$ cat src/rtl/scr1_dmem_copy_engine.sv
// Word-by-word block copy master for the SCR1 dmem port: each word is one read then one write,
// with a single request outstanding at a time.
`ifndef SCR1_DMEM_AWIDTH
`define SCR1_DMEM_AWIDTH 32
`endif

package scr1_memif_pkg;
  localparam int unsigned SCR1_VEC_LANES = 4;

  typedef enum logic {
    SCR1_MEM_CMD_RD = 1'b0,
    SCR1_MEM_CMD_WR = 1'b1
  } type_scr1_mem_cmd_e;

  typedef enum logic [1:0] {
    SCR1_MEM_WIDTH_BYTE  = 2'b00,
    SCR1_MEM_WIDTH_HWORD = 2'b01,
    SCR1_MEM_WIDTH_WORD  = 2'b10
  } type_scr1_mem_width_e;

  typedef enum logic [1:0] {
    SCR1_MEM_RESP_NOTRDY = 2'b00,
    SCR1_MEM_RESP_RDY_OK = 2'b01,
    SCR1_MEM_RESP_RDY_ER = 2'b10
  } type_scr1_mem_resp_e;

  typedef logic [SCR1_VEC_LANES-1:0][31:0] type_vector;
endpackage

module scr1_dmem_copy_engine
  import scr1_memif_pkg::*;
#(
  parameter int unsigned LEN_W            = 16,
  parameter int unsigned SCR1_DMEM_AWIDTH = `SCR1_DMEM_AWIDTH
) (
  input  logic                        clk,
  input  logic                        rst_n,
  input  logic                        start,
  input  logic [SCR1_DMEM_AWIDTH-1:0] src_addr,
  input  logic [SCR1_DMEM_AWIDTH-1:0] dst_addr,
  input  logic [LEN_W-1:0]            len,
  output logic                        busy,
  output logic                        done,
  output logic                        err,
  output logic [LEN_W-1:0]            words_done,
  output logic                        dmem_req,
  input  logic                        dmem_req_ack,
  output type_scr1_mem_cmd_e          dmem_cmd,
  output type_scr1_mem_width_e        dmem_width,
  output logic [SCR1_DMEM_AWIDTH-1:0] dmem_addr,
  output type_vector                  dmem_wdata,
  input  type_vector                  dmem_rdata,
  input  type_scr1_mem_resp_e         dmem_resp
);

  typedef enum logic [2:0] {
    ST_IDLE,
    ST_RD_REQ,
    ST_RD_RESP,
    ST_WR_REQ,
    ST_WR_RESP
  } state_e;

  state_e                        state_q, state_d;
  logic [SCR1_DMEM_AWIDTH-1:0]   src_q, src_d;
  logic [SCR1_DMEM_AWIDTH-1:0]   dst_q, dst_d;
  logic [LEN_W-1:0]              len_q, len_d;
  logic [LEN_W-1:0]              words_q, words_d;
  logic [31:0]                   data_q, data_d;
  logic                          done_q, done_d;
  logic                          err_q, err_d;
  logic                          rdata_unused;

  // Only lane 0 carries the word; upper lanes are deliberately ignored.
  assign rdata_unused = ^dmem_rdata[SCR1_VEC_LANES-1:1];

  always_ff @(posedge clk or negedge rst_n) begin
    if (!rst_n) begin
      state_q <= ST_IDLE;
      src_q   <= '0;
      dst_q   <= '0;
      len_q   <= '0;
      words_q <= '0;
      data_q  <= '0;
      done_q  <= 1'b0;
      err_q   <= 1'b0;
    end else begin
      state_q <= state_d;
      src_q   <= src_d;
      dst_q   <= dst_d;
      len_q   <= len_d;
      words_q <= words_d;
      data_q  <= data_d;
      done_q  <= done_d;
      err_q   <= err_d;
    end
  end

  always_comb begin
    state_d    = state_q;
    src_d      = src_q;
    dst_d      = dst_q;
    len_d      = len_q;
    words_d    = words_q;
    data_d     = data_q;
    done_d     = 1'b0;
    err_d      = err_q;
    dmem_req   = 1'b0;
    dmem_cmd   = SCR1_MEM_CMD_RD;
    dmem_addr  = '0;
    dmem_wdata = '0;
    unique case (state_q)
      ST_IDLE: begin
        if (start) begin
          src_d   = src_addr;
          dst_d   = dst_addr;
          len_d   = len;
          words_d = '0;
          err_d   = 1'b0;
          if (src_addr[1:0] != 2'b00 || dst_addr[1:0] != 2'b00) begin
            err_d = 1'b1;
          end else if (len == '0) begin
            done_d = 1'b1;
          end else begin
            state_d = ST_RD_REQ;
          end
        end
      end
      ST_RD_REQ: begin
        dmem_req  = 1'b1;
        dmem_addr = src_q;
        if (dmem_req_ack) state_d = ST_RD_RESP;
      end
      ST_RD_RESP: begin
        if (dmem_resp == SCR1_MEM_RESP_RDY_OK) begin
          data_d  = dmem_rdata[0];
          state_d = ST_WR_REQ;
        end else if (dmem_resp == SCR1_MEM_RESP_RDY_ER) begin
          err_d   = 1'b1;
          state_d = ST_IDLE;
        end
      end
      ST_WR_REQ: begin
        dmem_req      = 1'b1;
        dmem_cmd      = SCR1_MEM_CMD_WR;
        dmem_addr     = dst_q;
        dmem_wdata[0] = data_q;
        if (dmem_req_ack) state_d = ST_WR_RESP;
      end
      ST_WR_RESP: begin
        if (dmem_resp == SCR1_MEM_RESP_RDY_OK) begin
          words_d = words_q + LEN_W'(1);
          src_d   = src_q + SCR1_DMEM_AWIDTH'(4);
          dst_d   = dst_q + SCR1_DMEM_AWIDTH'(4);
          if (words_d == len_q) begin
            done_d  = 1'b1;
            state_d = ST_IDLE;
          end else begin
            state_d = ST_RD_REQ;
          end
        end else if (dmem_resp == SCR1_MEM_RESP_RDY_ER) begin
          err_d   = 1'b1;
          state_d = ST_IDLE;
        end
      end
      default: state_d = ST_IDLE;
    endcase
  end

  assign busy       = (state_q != ST_IDLE);
  assign done       = done_q;
  assign err        = err_q;
  assign words_done = words_q;
  assign dmem_width = SCR1_MEM_WIDTH_WORD;

endmodule

$ cat config.mk
export PLATFORM = asap7
export DESIGN_NAME = scr1_dmem_copy_engine
export DESIGN_NICKNAME = d
export VERILOG_FILES = /design/src/rtl/scr1_dmem_copy_engine.sv
export SDC_FILE = /design/constraint.sdc
export NUM_CORES = 1
export LEC_CHECK = 0
export BUFFER_PORTS_ARGS = -buffer_cell BUFx3_ASAP7_75t_R
export CAP_MARGIN = 10
export CORE_MARGIN = 3
export CORE_UTILIZATION = 30
export CORNER = BC
export DETAILED_ROUTE_END_ITERATION = 8
export PLACE_DENSITY = 0.65
export SYNTH_ARGS = -nofsm -noshare
export SYNTH_HDL_FRONTEND = slang
export SYNTH_SLANG_ARGS = --single-unit
$ cat constraint.sdc
# times in ps, capacitances in fF
create_clock -name clk -period 400 [get_ports clk]
set_clock_uncertainty 20 [all_clocks]
set_input_delay 20 -clock clk [delete_from_list [all_inputs] [get_ports clk]]
set_output_delay 20 -clock clk [all_outputs]
set_load 10 [all_outputs]
==> reports/results.txt, run 1 <==
DRC Markers -> 0
Setup TNS -> 0 ps
maxcap violations -> 0
worst reg2reg setup slack -> 38 ps
number of diodes -> 0
# setup viols final -> 0
Final Hold Viols -> 1
post-synthesis register bit count -> 133
P_leak -> 104.1 nW
Least-Margin Pin Slew -> 151.2 ps
final worst path period share -> 90.47%
first-pass GRT wire length -> 6.226 mm
Final nets -> 2045
Worst Path Required -> 439 ps
Total GRT Usage -> 7.029%
share of synthesized registers carrying an async set or reset -> 100.0%
core area -> 418.8 um2
clock period minus worst slack -> 361.9 ps
CP startpoint -> src_q[2]
P per Cell Area -> 19300 nW/um2
Worst Reg-to-Reg Cells -> 9
die width -> 26.76 um
CTS sink count -> 133
clock-pin slew on the worst setup and hold paths -> 12 ps
htree depth -> 4
Clock Latency Late Sink -> 64 ps
Worst setup EP type -> register
largest net degree at the start of global routing -> 66
root buf cell -> BUFx4
Setup crit start kind -> register
r2r endpoint -> src_q[31]
Final Cell Area -> 195.1 um2
Layout area overhead -> 50.91%
Post-CTS Setup Inserts -> 0
FP Rows -> 75
TritonCTS clock tree -> built
total CTS buffers -> 17
Congestion Overflow GR -> 0
num ports -> 397
Worst Path Arrival -> 401 ps
Hold WC Path Type -> in -> async
FF-to-FF Start -> src_q[2]
via count -> 12918
Yosys warnings -> 1
ANT nets after route -> 0
Cell Area, Synth -> 129.3 um2
vias in the first global route -> 10759
CP max FO -> 9
share of cells above drive strength 1 -> 51.00%
TritonRoute pass-1 iters -> 4
area leader, netlist -> DFFASRHQNx1
Max Slew Vio Count -> 0
dpl hpwl -> 3.137 mm
worst setup path end -> src_q[31]
Gate Count Post-Synth -> 994
violated checks -> hold timing
syn_area_per_cell -> 0.1300 um2
f_max -> 2763 MHz
filler instances -> 1996
VDD IR max -> 6.462 mV
worst slack, placed -> 73.21 ps
Seq/Total Area, Yosys -> 39.00%
predominant post-synthesis flop cell -> DFFASRHQNx1
cell area after placement -> 151.5 um2
RSZ-0062 raised after global routing -> no
Pwr Total -> 3.764 mW
Routability Congestion -> 0.5555
Iter 0 DRT Violations -> 259
ranking of synthesized cells by area -> DFFASRHQNx1 (39%), BUFx2 (9.0%), AO21x1 (8.0%)
vias per cell -> 6.482
Starting Density -> 30.87%
library cells used by synthesis -> 31
final wirelength -> 4.700 mm
relative max-transition margin -> 52.75%
Die ar. -> 715.9 um2
Die Y -> 26.76 um
Max clock buf depth -> 2
worst hold slack -> -0.3532 ps
Post-synth top cells -> BUFx2 (160), DFFASRHQNx1 (133), AO21x1 (118)
status -> finished with violations
crit path kind -> reg -> reg
slack of the critical path -> 38.14 ps
routed length per instance -> 2.358 um
PortBufs -> 202
top-area cell type share of the netlist area -> 39.00%
most frequent cell after synthesis -> BUFx2
## critical path, stage by stage (launching register included)
cell         delay (ps)
DFFASRHQNx1          53
OR3x1                37
OR5x1                58
OR4x1                47
OR3x1                37
OR5x1                43
OAI22x1              13
BUFx2                17
AOI22x1               8
BUFx2                18
## worst min path at each step
stage / slack [ps] / from / cells after the start / to
CTS: -41 / src_addr[3] / 3 / src_q[3]
floorplan: -17 / rst_n / 0 / data_q[0]
detailed placement: 14 / dmem_rdata[30] / 2 / data_q[30]
global route: -0.6 / rst_n / 6 / data_q[8]
finish: -0.4 / rst_n / 6 / data_q[8]
global placement: 14 / dmem_rdata[17] / 2 / data_q[17]
## cell usage in the layout, fill, tap and decap left out, drive strengths merged, types with 23 or more instances in the layout
cell	count
OR2	23
INV	82
BUF	773
OAI21	36
NAND2	49
OA211	40
AO21	118
TIEHI	134
DFFASRHQN	133
OR3	60
TIELO	97
AOI22	27
OA21	45
NOR2	88
## layout make-up
class	instances	area (um2)	share of cell area (%)
clock buffers	21	3.922	2.010
clock inverters	10	0.8894	0.4559
inverters	72	3.164	1.622
multi-input cells	624	63.66	32.63
flip-flops and latches	133	50.42	25.84
well taps	150	4.374	2.242
tie cells	231	10.10	5.179
repair buffers	752	58.55	30.02
## metal layers
| layer | share of wire [%] | wire [um] | track usage [%] | vias up |
|---|---|---|---|---|
| M7 | 0 | 0 | 0 | - |
| M6 | 0 | 0 | 0 | 0 |
| M5 | 6.6 | 312 | 3.144 | 0 |
| M4 | 14 | 665 | 4.539 | 203 |
| M3 | 47 | 2212 | 13.14 | 950 |
| M2 | 32 | 1510 | 13.83 | 6972 |
| M1 | - | - | - | 4793 |
## logic make-up after synthesis
group	share of synthesized area (%)
compound gates	25.67
xor+xnor	2.978
buf+inv	11.71
flops	39.00
other cells	0.06767
simple gates	20.57
## per-stage QoR
stage / util, % / instances
6_report: 46.58 / 1993
4_1_cts: 42.45 / 1757
2_1_floorplan: - / 1223
3_5_place_dp: 36.16 / 1431
5_1_grt: 46.58 / 1993
3_3_place_gp: 36.16 / 1431
## registers in the layout (all words and copies together) (netlist names)
signal,cells
data_q,32
dst_q,32
src_q,32
len_q,16
words_done,16
state_q,3
done,1
err,1
## where the power goes
part	switching [mW]	leakage (nW)	internal, mW
combinational	1.11	84.2	1.02
clock	0.226	4.34	0.286
sequential	0.299	15.5	0.821
total	1.64	104	2.13
## repair_timing
item	4_1_cts	5_1_grt
hold endpoints to repair	183	170
gates resized for setup	0	0
hold buffers	295	236
Note: power is estimated with default switching activity, not from simulation.
==> inputs of run 2 (changes only) <==
==> constraint.sdc (replaced) <==
# times in ps, capacitances in fF
create_clock -name clk -period 400 [get_ports clk]
set_clock_uncertainty 20 [all_clocks]
set_input_delay 40 -clock clk [delete_from_list [all_inputs] [get_ports clk]]
set_output_delay 40 -clock clk [all_outputs]
set_load 10 [all_outputs]
==> reports/results.txt, run 2 (synthesis gave the netlist of run 1 again) <==
status -> finished clean (was finished with violations)
crit path kind -> reg -> out (was reg -> reg)
routed length per instance -> 2.453 um (was 2.358 um)
Setup TNS -> 0 ps (unchanged)
vias per cell -> 6.550 (was 6.482)
Worst Path Arrival -> 291 ps (was 401 ps)
number of diodes -> 0 (unchanged)
FF-to-FF Start -> src_q[2] (unchanged)
DRC Markers -> 0 (unchanged)
placed insts -> 1432 (was 1431)
dpl hpwl -> 3.190 mm (was 3.137 mm)
total CTS buffers -> 17 (unchanged)
TritonCTS clock tree -> built (unchanged)
Hold Path Stages -> 5
CTS sink count -> 133 (unchanged)
relative max-transition margin -> 57.85% (was 52.75%)
VDD IR max -> 6.237 mV (was 6.462 mV)
most frequent cells in the layout -> BUFx2 (338), BUFx3 (217), TIEHIx1 (134) (was BUFx2 (532), BUFx3 (214), TIEHIx1 (134))
ANT nets after route -> 0 (unchanged)
die width -> 26.76 um (unchanged)
hold path startpoint -> dmem_rdata[21]
htree depth -> 4 (unchanged)
crit-path max cell delay -> 69 ps (was 58 ps)
post_cts resized -> 0 (unchanged)
WP buf/inv -> 3 (was 2)
Pwr Total -> 3.611 mW (was 3.764 mW)
Worst setup EP type -> output port (was register)
largest net degree at the start of global routing -> 65 (was 66)
FP Rows -> 75 (unchanged)
commonest non-fill, non-tap cell in the layout -> BUFx2 (unchanged)
Finished Layout Cells -> 1802 (was 1993)
via count -> 11804 (was 12918)
Starting Density -> 30.87% (unchanged)
Worst Reg-to-Reg Cells -> 8 (was 9)
Hold Path End -> data_q[21]
f_max -> 2849 MHz (was 2763 MHz)
Comb pwr share -> 53.9% (was 56.6%)
Largest regs -> data_q x32, dst_q x32, src_q x32 (unchanged)
Final nets -> 1853 (was 2045)
crit-path cells -> INVx2, BUFx6f, NAND2x1, OA211x2, BUFx3 (was OR3x1, OR5x1, OR4x1, OR3x1, OR5x1, OAI22x1, BUFx2, AOI22x1, BUFx2)
Clk pwr share -> 15.2% (was 13.6%)
share of cells above drive strength 1 -> 45.34% (was 51.00%)
utilization after layout -> 43.28% (was 46.58%)
P per Cell Area -> 19920 nW/um2 (was 19300 nW/um2)
vias in the first global route -> 10919 (was 10759)
Max clock buf depth -> 2 (unchanged)
final worst path period share -> 87.74% (was 90.47%)
Total GRT Usage -> 7.129% (was 7.029%)
cell-internal power -> 2.016 mW (was 2.125 mW)
# setup viols final -> 0 (unchanged)
TritonRoute pass-1 iters -> 4 (unchanged)
sequential power share -> 30.9% (was 29.8%)
Setup crit start kind -> register (unchanged)
CP max FO -> 37 (was 9)
first-pass GRT wire length -> 6.296 mm (was 6.226 mm)
P_leak -> 95.28 nW (was 104.1 nW)
crit path max-delay cell type -> DFFASRHQNx1 (was OR5x1)
Worst Path Required -> 340 ps (was 439 ps)
CP delay by family, top -> buffers and inverters (was simple AND/OR/NAND/NOR gates)
Layout area overhead -> 40.21% (was 50.91%)
worst reg2reg setup slack -> 54 ps (was 38 ps)
RSZ-0062 raised after global routing -> no (unchanged)
Final Hold Viols -> 0 (was 1)
Routability Congestion -> 0.5569 (was 0.5555)
Clock Latency Late Sink -> 65 ps (was 64 ps)
final wirelength -> 4.420 mm (was 4.700 mm)
root buf cell -> BUFx4 (unchanged)
clock-pin slew on the worst setup and hold paths -> 14 ps (was 12 ps)
Congestion Overflow GR -> 0 (unchanged)
switch share -> 44.18% (was 43.54%)
Die Y -> 26.76 um (unchanged)
Hold WC Path Type -> in -> reg (was in -> async)
clock period minus worst slack -> 350.9 ps (was 361.9 ps)
Max Slew Vio Count -> 0 (unchanged)
NetSw -> 1.595 mW (was 1.639 mW)
Iter 0 DRT Violations -> 201 (was 259)
PortBufs -> 202 (unchanged)
num ports -> 397 (unchanged)
maxcap violations -> 0 (unchanged)
core area -> 418.8 um2 (unchanged)
r2r endpoint -> src_q[31] (unchanged)
filler instances -> 2033 (was 1996)
Die ar. -> 715.9 um2 (unchanged)
Least-Margin Pin Slew -> 134.9 ps (was 151.2 ps)
-- run 2: metrics by stage --
stage          hold WS (ps)  instance area, um2  worst slack (ps)
2_1_floorplan         3.097               139.3             101.6
3_5_place_dp          21.23               151.4             72.42
5_1_grt              -1.194               181.2             36.08
6_report              3.108               181.2             49.05
3_3_place_gp          20.79               151.4             75.13
4_1_cts              -18.87               178.0             53.54
-- run 2: worst register-to-register path, stage by stage (launching register included) --
cell and delay, ps:
DFFASRHQNx1 53, OR3x1 38, OR5x1 57, OR4x1 50, OR3x1 39, OR5x1 44
OAI22x1 13, BUFx2 17, AOI22x1 8
-- run 2: how the worst max path moves through the flow --
stage | to | from | depth (start not counted) | slack, ps
final | dmem_addr[20] | state_q[1] | 5 | 49
after global routing | dmem_addr[20] | state_q[1] | 5 | 36
after CTS | dmem_cmd | state_q[1] | 4 | 54
after detailed placement | src_q[31] | src_q[2] | 7 | 72
after global placement | src_q[31] | src_q[2] | 7 | 75
after floorplan | src_q[31] | src_q[2] | 8 | 102
-- run 2: repair_timing --
| action | in CTS | in global routing |
|---|---|---|
| setup buffers | 0 | 0 |
| hold buffers | 294 | 44 |
| hold endpoints to repair | 170 | 38 |
-- run 2: power groups by stage --
stage          clock network [mW]  registers [mW]  logic (mW)
2_1_floorplan                   0            1.06        1.49
3_3_place_gp                    0            1.12        1.73
3_5_place_dp                    0            1.12        1.74
4_1_cts                     0.556            1.11        1.93
5_1_grt                     0.571            1.13        2.03
6_report                    0.547            1.12        1.95
-- run 2: cell type report --
class	count	area (um2)	share of cell area [%]
Clock inverter	12	1.108	0.6114
Tie cell	231	10.10	5.575
Clock buffer	20	4.068	2.244
Sequential cell	133	50.42	27.82
Tap cell	150	4.374	2.413
Multi-Input combinational cell	624	63.66	35.12
Inverter	72	3.164	1.746
Timing Repair Buffer	560	44.35	24.47
-- run 2: layer usage --
metal	GRT usage, %	vias up	routed length, um
M5	3.283	0	331
M1	-	4410	-
M2	13.69	6377	1430
M6	0	0	0
M4	4.755	195	665
M7	0	-	0
M3	13.43	822	1992
==> inputs of run 3 (changes only) <==
--- a/config.mk
+++ b/config.mk
@@ -7,9 +7,10 @@
 export LEC_CHECK = 0
 export BUFFER_PORTS_ARGS = -buffer_cell BUFx3_ASAP7_75t_R
 export CAP_MARGIN = 10
-export CORE_MARGIN = 3
+export CORE_MARGIN = 1
 export CORE_UTILIZATION = 30
 export CORNER = BC
+export CTS_BUF_LIST = BUFx16f_ASAP7_75t_R
 export DETAILED_ROUTE_END_ITERATION = 8
 export PLACE_DENSITY = 0.65
 export SYNTH_ARGS = -nofsm -noshare
==> reports/results.txt, run 3 (synthesis gave the netlist of run 1 again) <==
routed length per instance -> 2.148 um (was 2.453 um)
Final Cell Area -> 171.3 um2 (was 181.2 um2)
Comb pwr share -> 50.2% (was 53.9%)
crit path kind -> reg -> out (unchanged)
relative max-transition margin -> 43.90% (was 57.85%)
CTS sink count -> 133 (unchanged)
Hold WC Path Type -> in -> reg (unchanged)
cell area after placement -> 151.7 um2 (was 151.4 um2)
final worst path period share -> 87.34% (was 87.74%)
Total GRT Usage -> 8.180% (was 7.129%)
Clock Latency Late Sink -> 52 ps (was 65 ps)
status -> finished clean (unchanged)
final wirelength -> 3.536 mm (was 4.420 mm)
FP Rows -> 76 (was 75)
Max Slew Vio Count -> 0 (unchanged)
area taken by multi-input logic gates -> 63.64 um2 (was 63.66 um2)
Max clock buf depth -> 2 (unchanged)
most frequent cells in the layout -> BUFx3 (218), BUFx2 (177), TIEHIx1 (134) (was BUFx2 (338), BUFx3 (217), TIEHIx1 (134))
clock period minus worst slack -> 349.4 ps (was 350.9 ps)
Final Hold Viols -> 0 (unchanged)
Post-CTS Setup Inserts -> 0 (unchanged)
sequential power share -> 31.6% (was 30.9%)
DRC Markers -> 0 (unchanged)
P_leak -> 90.33 nW (was 95.28 nW)
total CTS buffers -> 17 (unchanged)
first-pass GRT wire length -> 5.339 mm (was 6.296 mm)
Largest regs -> data_q x32, dst_q x32, src_q x32 (unchanged)
vias in the first global route -> 10559 (was 10919)
htree depth -> 4 (unchanged)
number of diodes -> 0 (unchanged)
Clk pwr share -> 18.2% (was 15.2%)
PortBufs -> 202 (unchanged)
Die Y -> 22.76 um (was 26.76 um)
register area -> 50.42 um2 (unchanged)
Setup TNS -> 0 ps (unchanged)
TritonCTS clock tree -> built (unchanged)
RSZ-0062 raised after global routing -> no (unchanged)
filler instances -> 2064 (was 2033)
Worst Path Arrival -> 289 ps (was 291 ps)
switch share -> 43.53% (was 44.18%)
NetSw -> 1.543 mW (was 1.595 mW)
Routability Congestion -> 0.5456 (was 0.5569)
Worst setup EP type -> output port (unchanged)
commonest non-fill, non-tap cell in the layout -> BUFx3 (was BUFx2)
Die ar. -> 517.9 um2 (was 715.9 um2)
dpl hpwl -> 2.542 mm (was 3.190 mm)
core area -> 424.4 um2 (was 418.8 um2)
Final nets -> 1695 (was 1853)
Congestion Overflow GR -> 0 (unchanged)
share of cells above drive strength 1 -> 39.29% (was 45.34%)
Worst Path Required -> 340 ps (about the same)
# setup viols final -> 0 (unchanged)
die width -> 22.76 um (was 26.76 um)
f_max -> 2862 MHz (was 2849 MHz)
ANT nets after route -> 0 (unchanged)
maxcap violations -> 0 (unchanged)
num ports -> 397 (unchanged)
Layout area overhead -> 32.53% (was 40.21%)
P per Cell Area -> 20690 nW/um2 (was 19920 nW/um2)
Iter 0 DRT Violations -> 225 (was 201)
cell-internal power -> 2.002 mW (was 2.016 mW)
via count -> 10994 (was 11804)
TritonRoute pass-1 iters -> 4 (unchanged)
clock-pin slew on the worst setup and hold paths -> 9 ps (was 14 ps)
CP max FO -> 58 (was 37)
VDD IR max -> 5.841 mV (was 6.237 mV)
Starting Density -> 30.46% (was 30.87%)
Least-Margin Pin Slew -> 179.5 ps (was 134.9 ps)
largest net degree at the start of global routing -> 107 (was 65)
Setup crit start kind -> register (unchanged)
vias per cell -> 6.679 (was 6.550)
root buf cell -> BUFx16f (was BUFx4)
[run 3: cell types whose count changed in the layout (fill, tap and decap cells not counted)]
cell	before	now
INVx1	71	74
BUFx12	3	0
BUFx2	338	177
INVx5	7	0
BUFx6f	5	6
AO21x1	117	118
BUFx10	16	0
INVx2	1	8
AO21x2	1	0
BUFx4	1	0
BUFx16f	0	18
BUFx3	217	218
[run 3: worst max-delay path: stages, from the launching register on]
cell and delay, ps:
DFFASRHQNx1 69, INVx2 22, BUFx6f 24, NAND2x1 30, OA211x2 22, BUFx3 22
[run 3: layer usage]
layer | GRT usage, % | up-vias | wire (um)
M2 | 16.77 | 5960 | 1203
M7 | 0 | - | 0
M6 | 0 | 0 | 0
M4 | 4.028 | 193 | 443
M3 | 16.41 | 747 | 1708
M1 | - | 4094 | -
M5 | 2.940 | 0 | 180
[run 3: cell type report]
| type | count | area share [%] |
|---|---|---|
| Tie cell | 231 | 5.898 |
| Clock buffer | 17 | 3.183 |
| Timing Repair Buffer | 402 | 19.36 |
| Tap cell | 152 | 2.587 |
| Multi-Input combinational cell | 624 | 37.15 |
| Sequential cell | 133 | 29.43 |
| Clock inverter | 15 | 0.5447 |
| Inverter | 72 | 1.847 |
[run 3: final timing paths]
check	cells after the start	to	slack (ps)	from
max reg2reg	6	src_q[23]	63	state_q[1]
min	4	state_q[2]	0.9	dmem_resp[1]
min reg2reg	1	src_q[26]	22	src_q[26]
min in group asynchronous	3	src_q[21]	12	rst_n
max in group asynchronous	4	dst_q[3]	270	rst_n
max	5	dmem_addr[2]	51	state_q[1]
[run 3: power groups by stage]
stage	combinational, mW	clock, mW	sequential [mW]
after global placement	1.73	0	1.12
after detailed placement	1.74	0	1.12
after floorplan	1.49	0	1.06
after global routing	1.85	0.673	1.14
after CTS	1.78	0.653	1.12
final	1.78	0.646	1.12
[run 3: what timing repair did]
item / in CTS / in global routing
endpoints found under the hold margin: 148 / 1
resized for setup: 0 / 0
hold buffers: 176 / 1
[run 3: through the flow]
stage | hold WS, ps | setup WS (ps) | utilization [%] | power, mW | instances
floorplan | 3.097 | 101.6 | - | 2.551 | 1223
global placement | 20.52 | 78.66 | 35.75 | 2.848 | 1436
detailed placement | 21.34 | 78.00 | 35.75 | 2.862 | 1436
CTS | 0.1699 | 65.69 | 40.27 | 3.551 | 1644
global route | 0.06192 | 38.62 | 40.37 | 3.656 | 1646
finish | 0.9222 | 50.63 | 40.37 | 3.545 | 1646
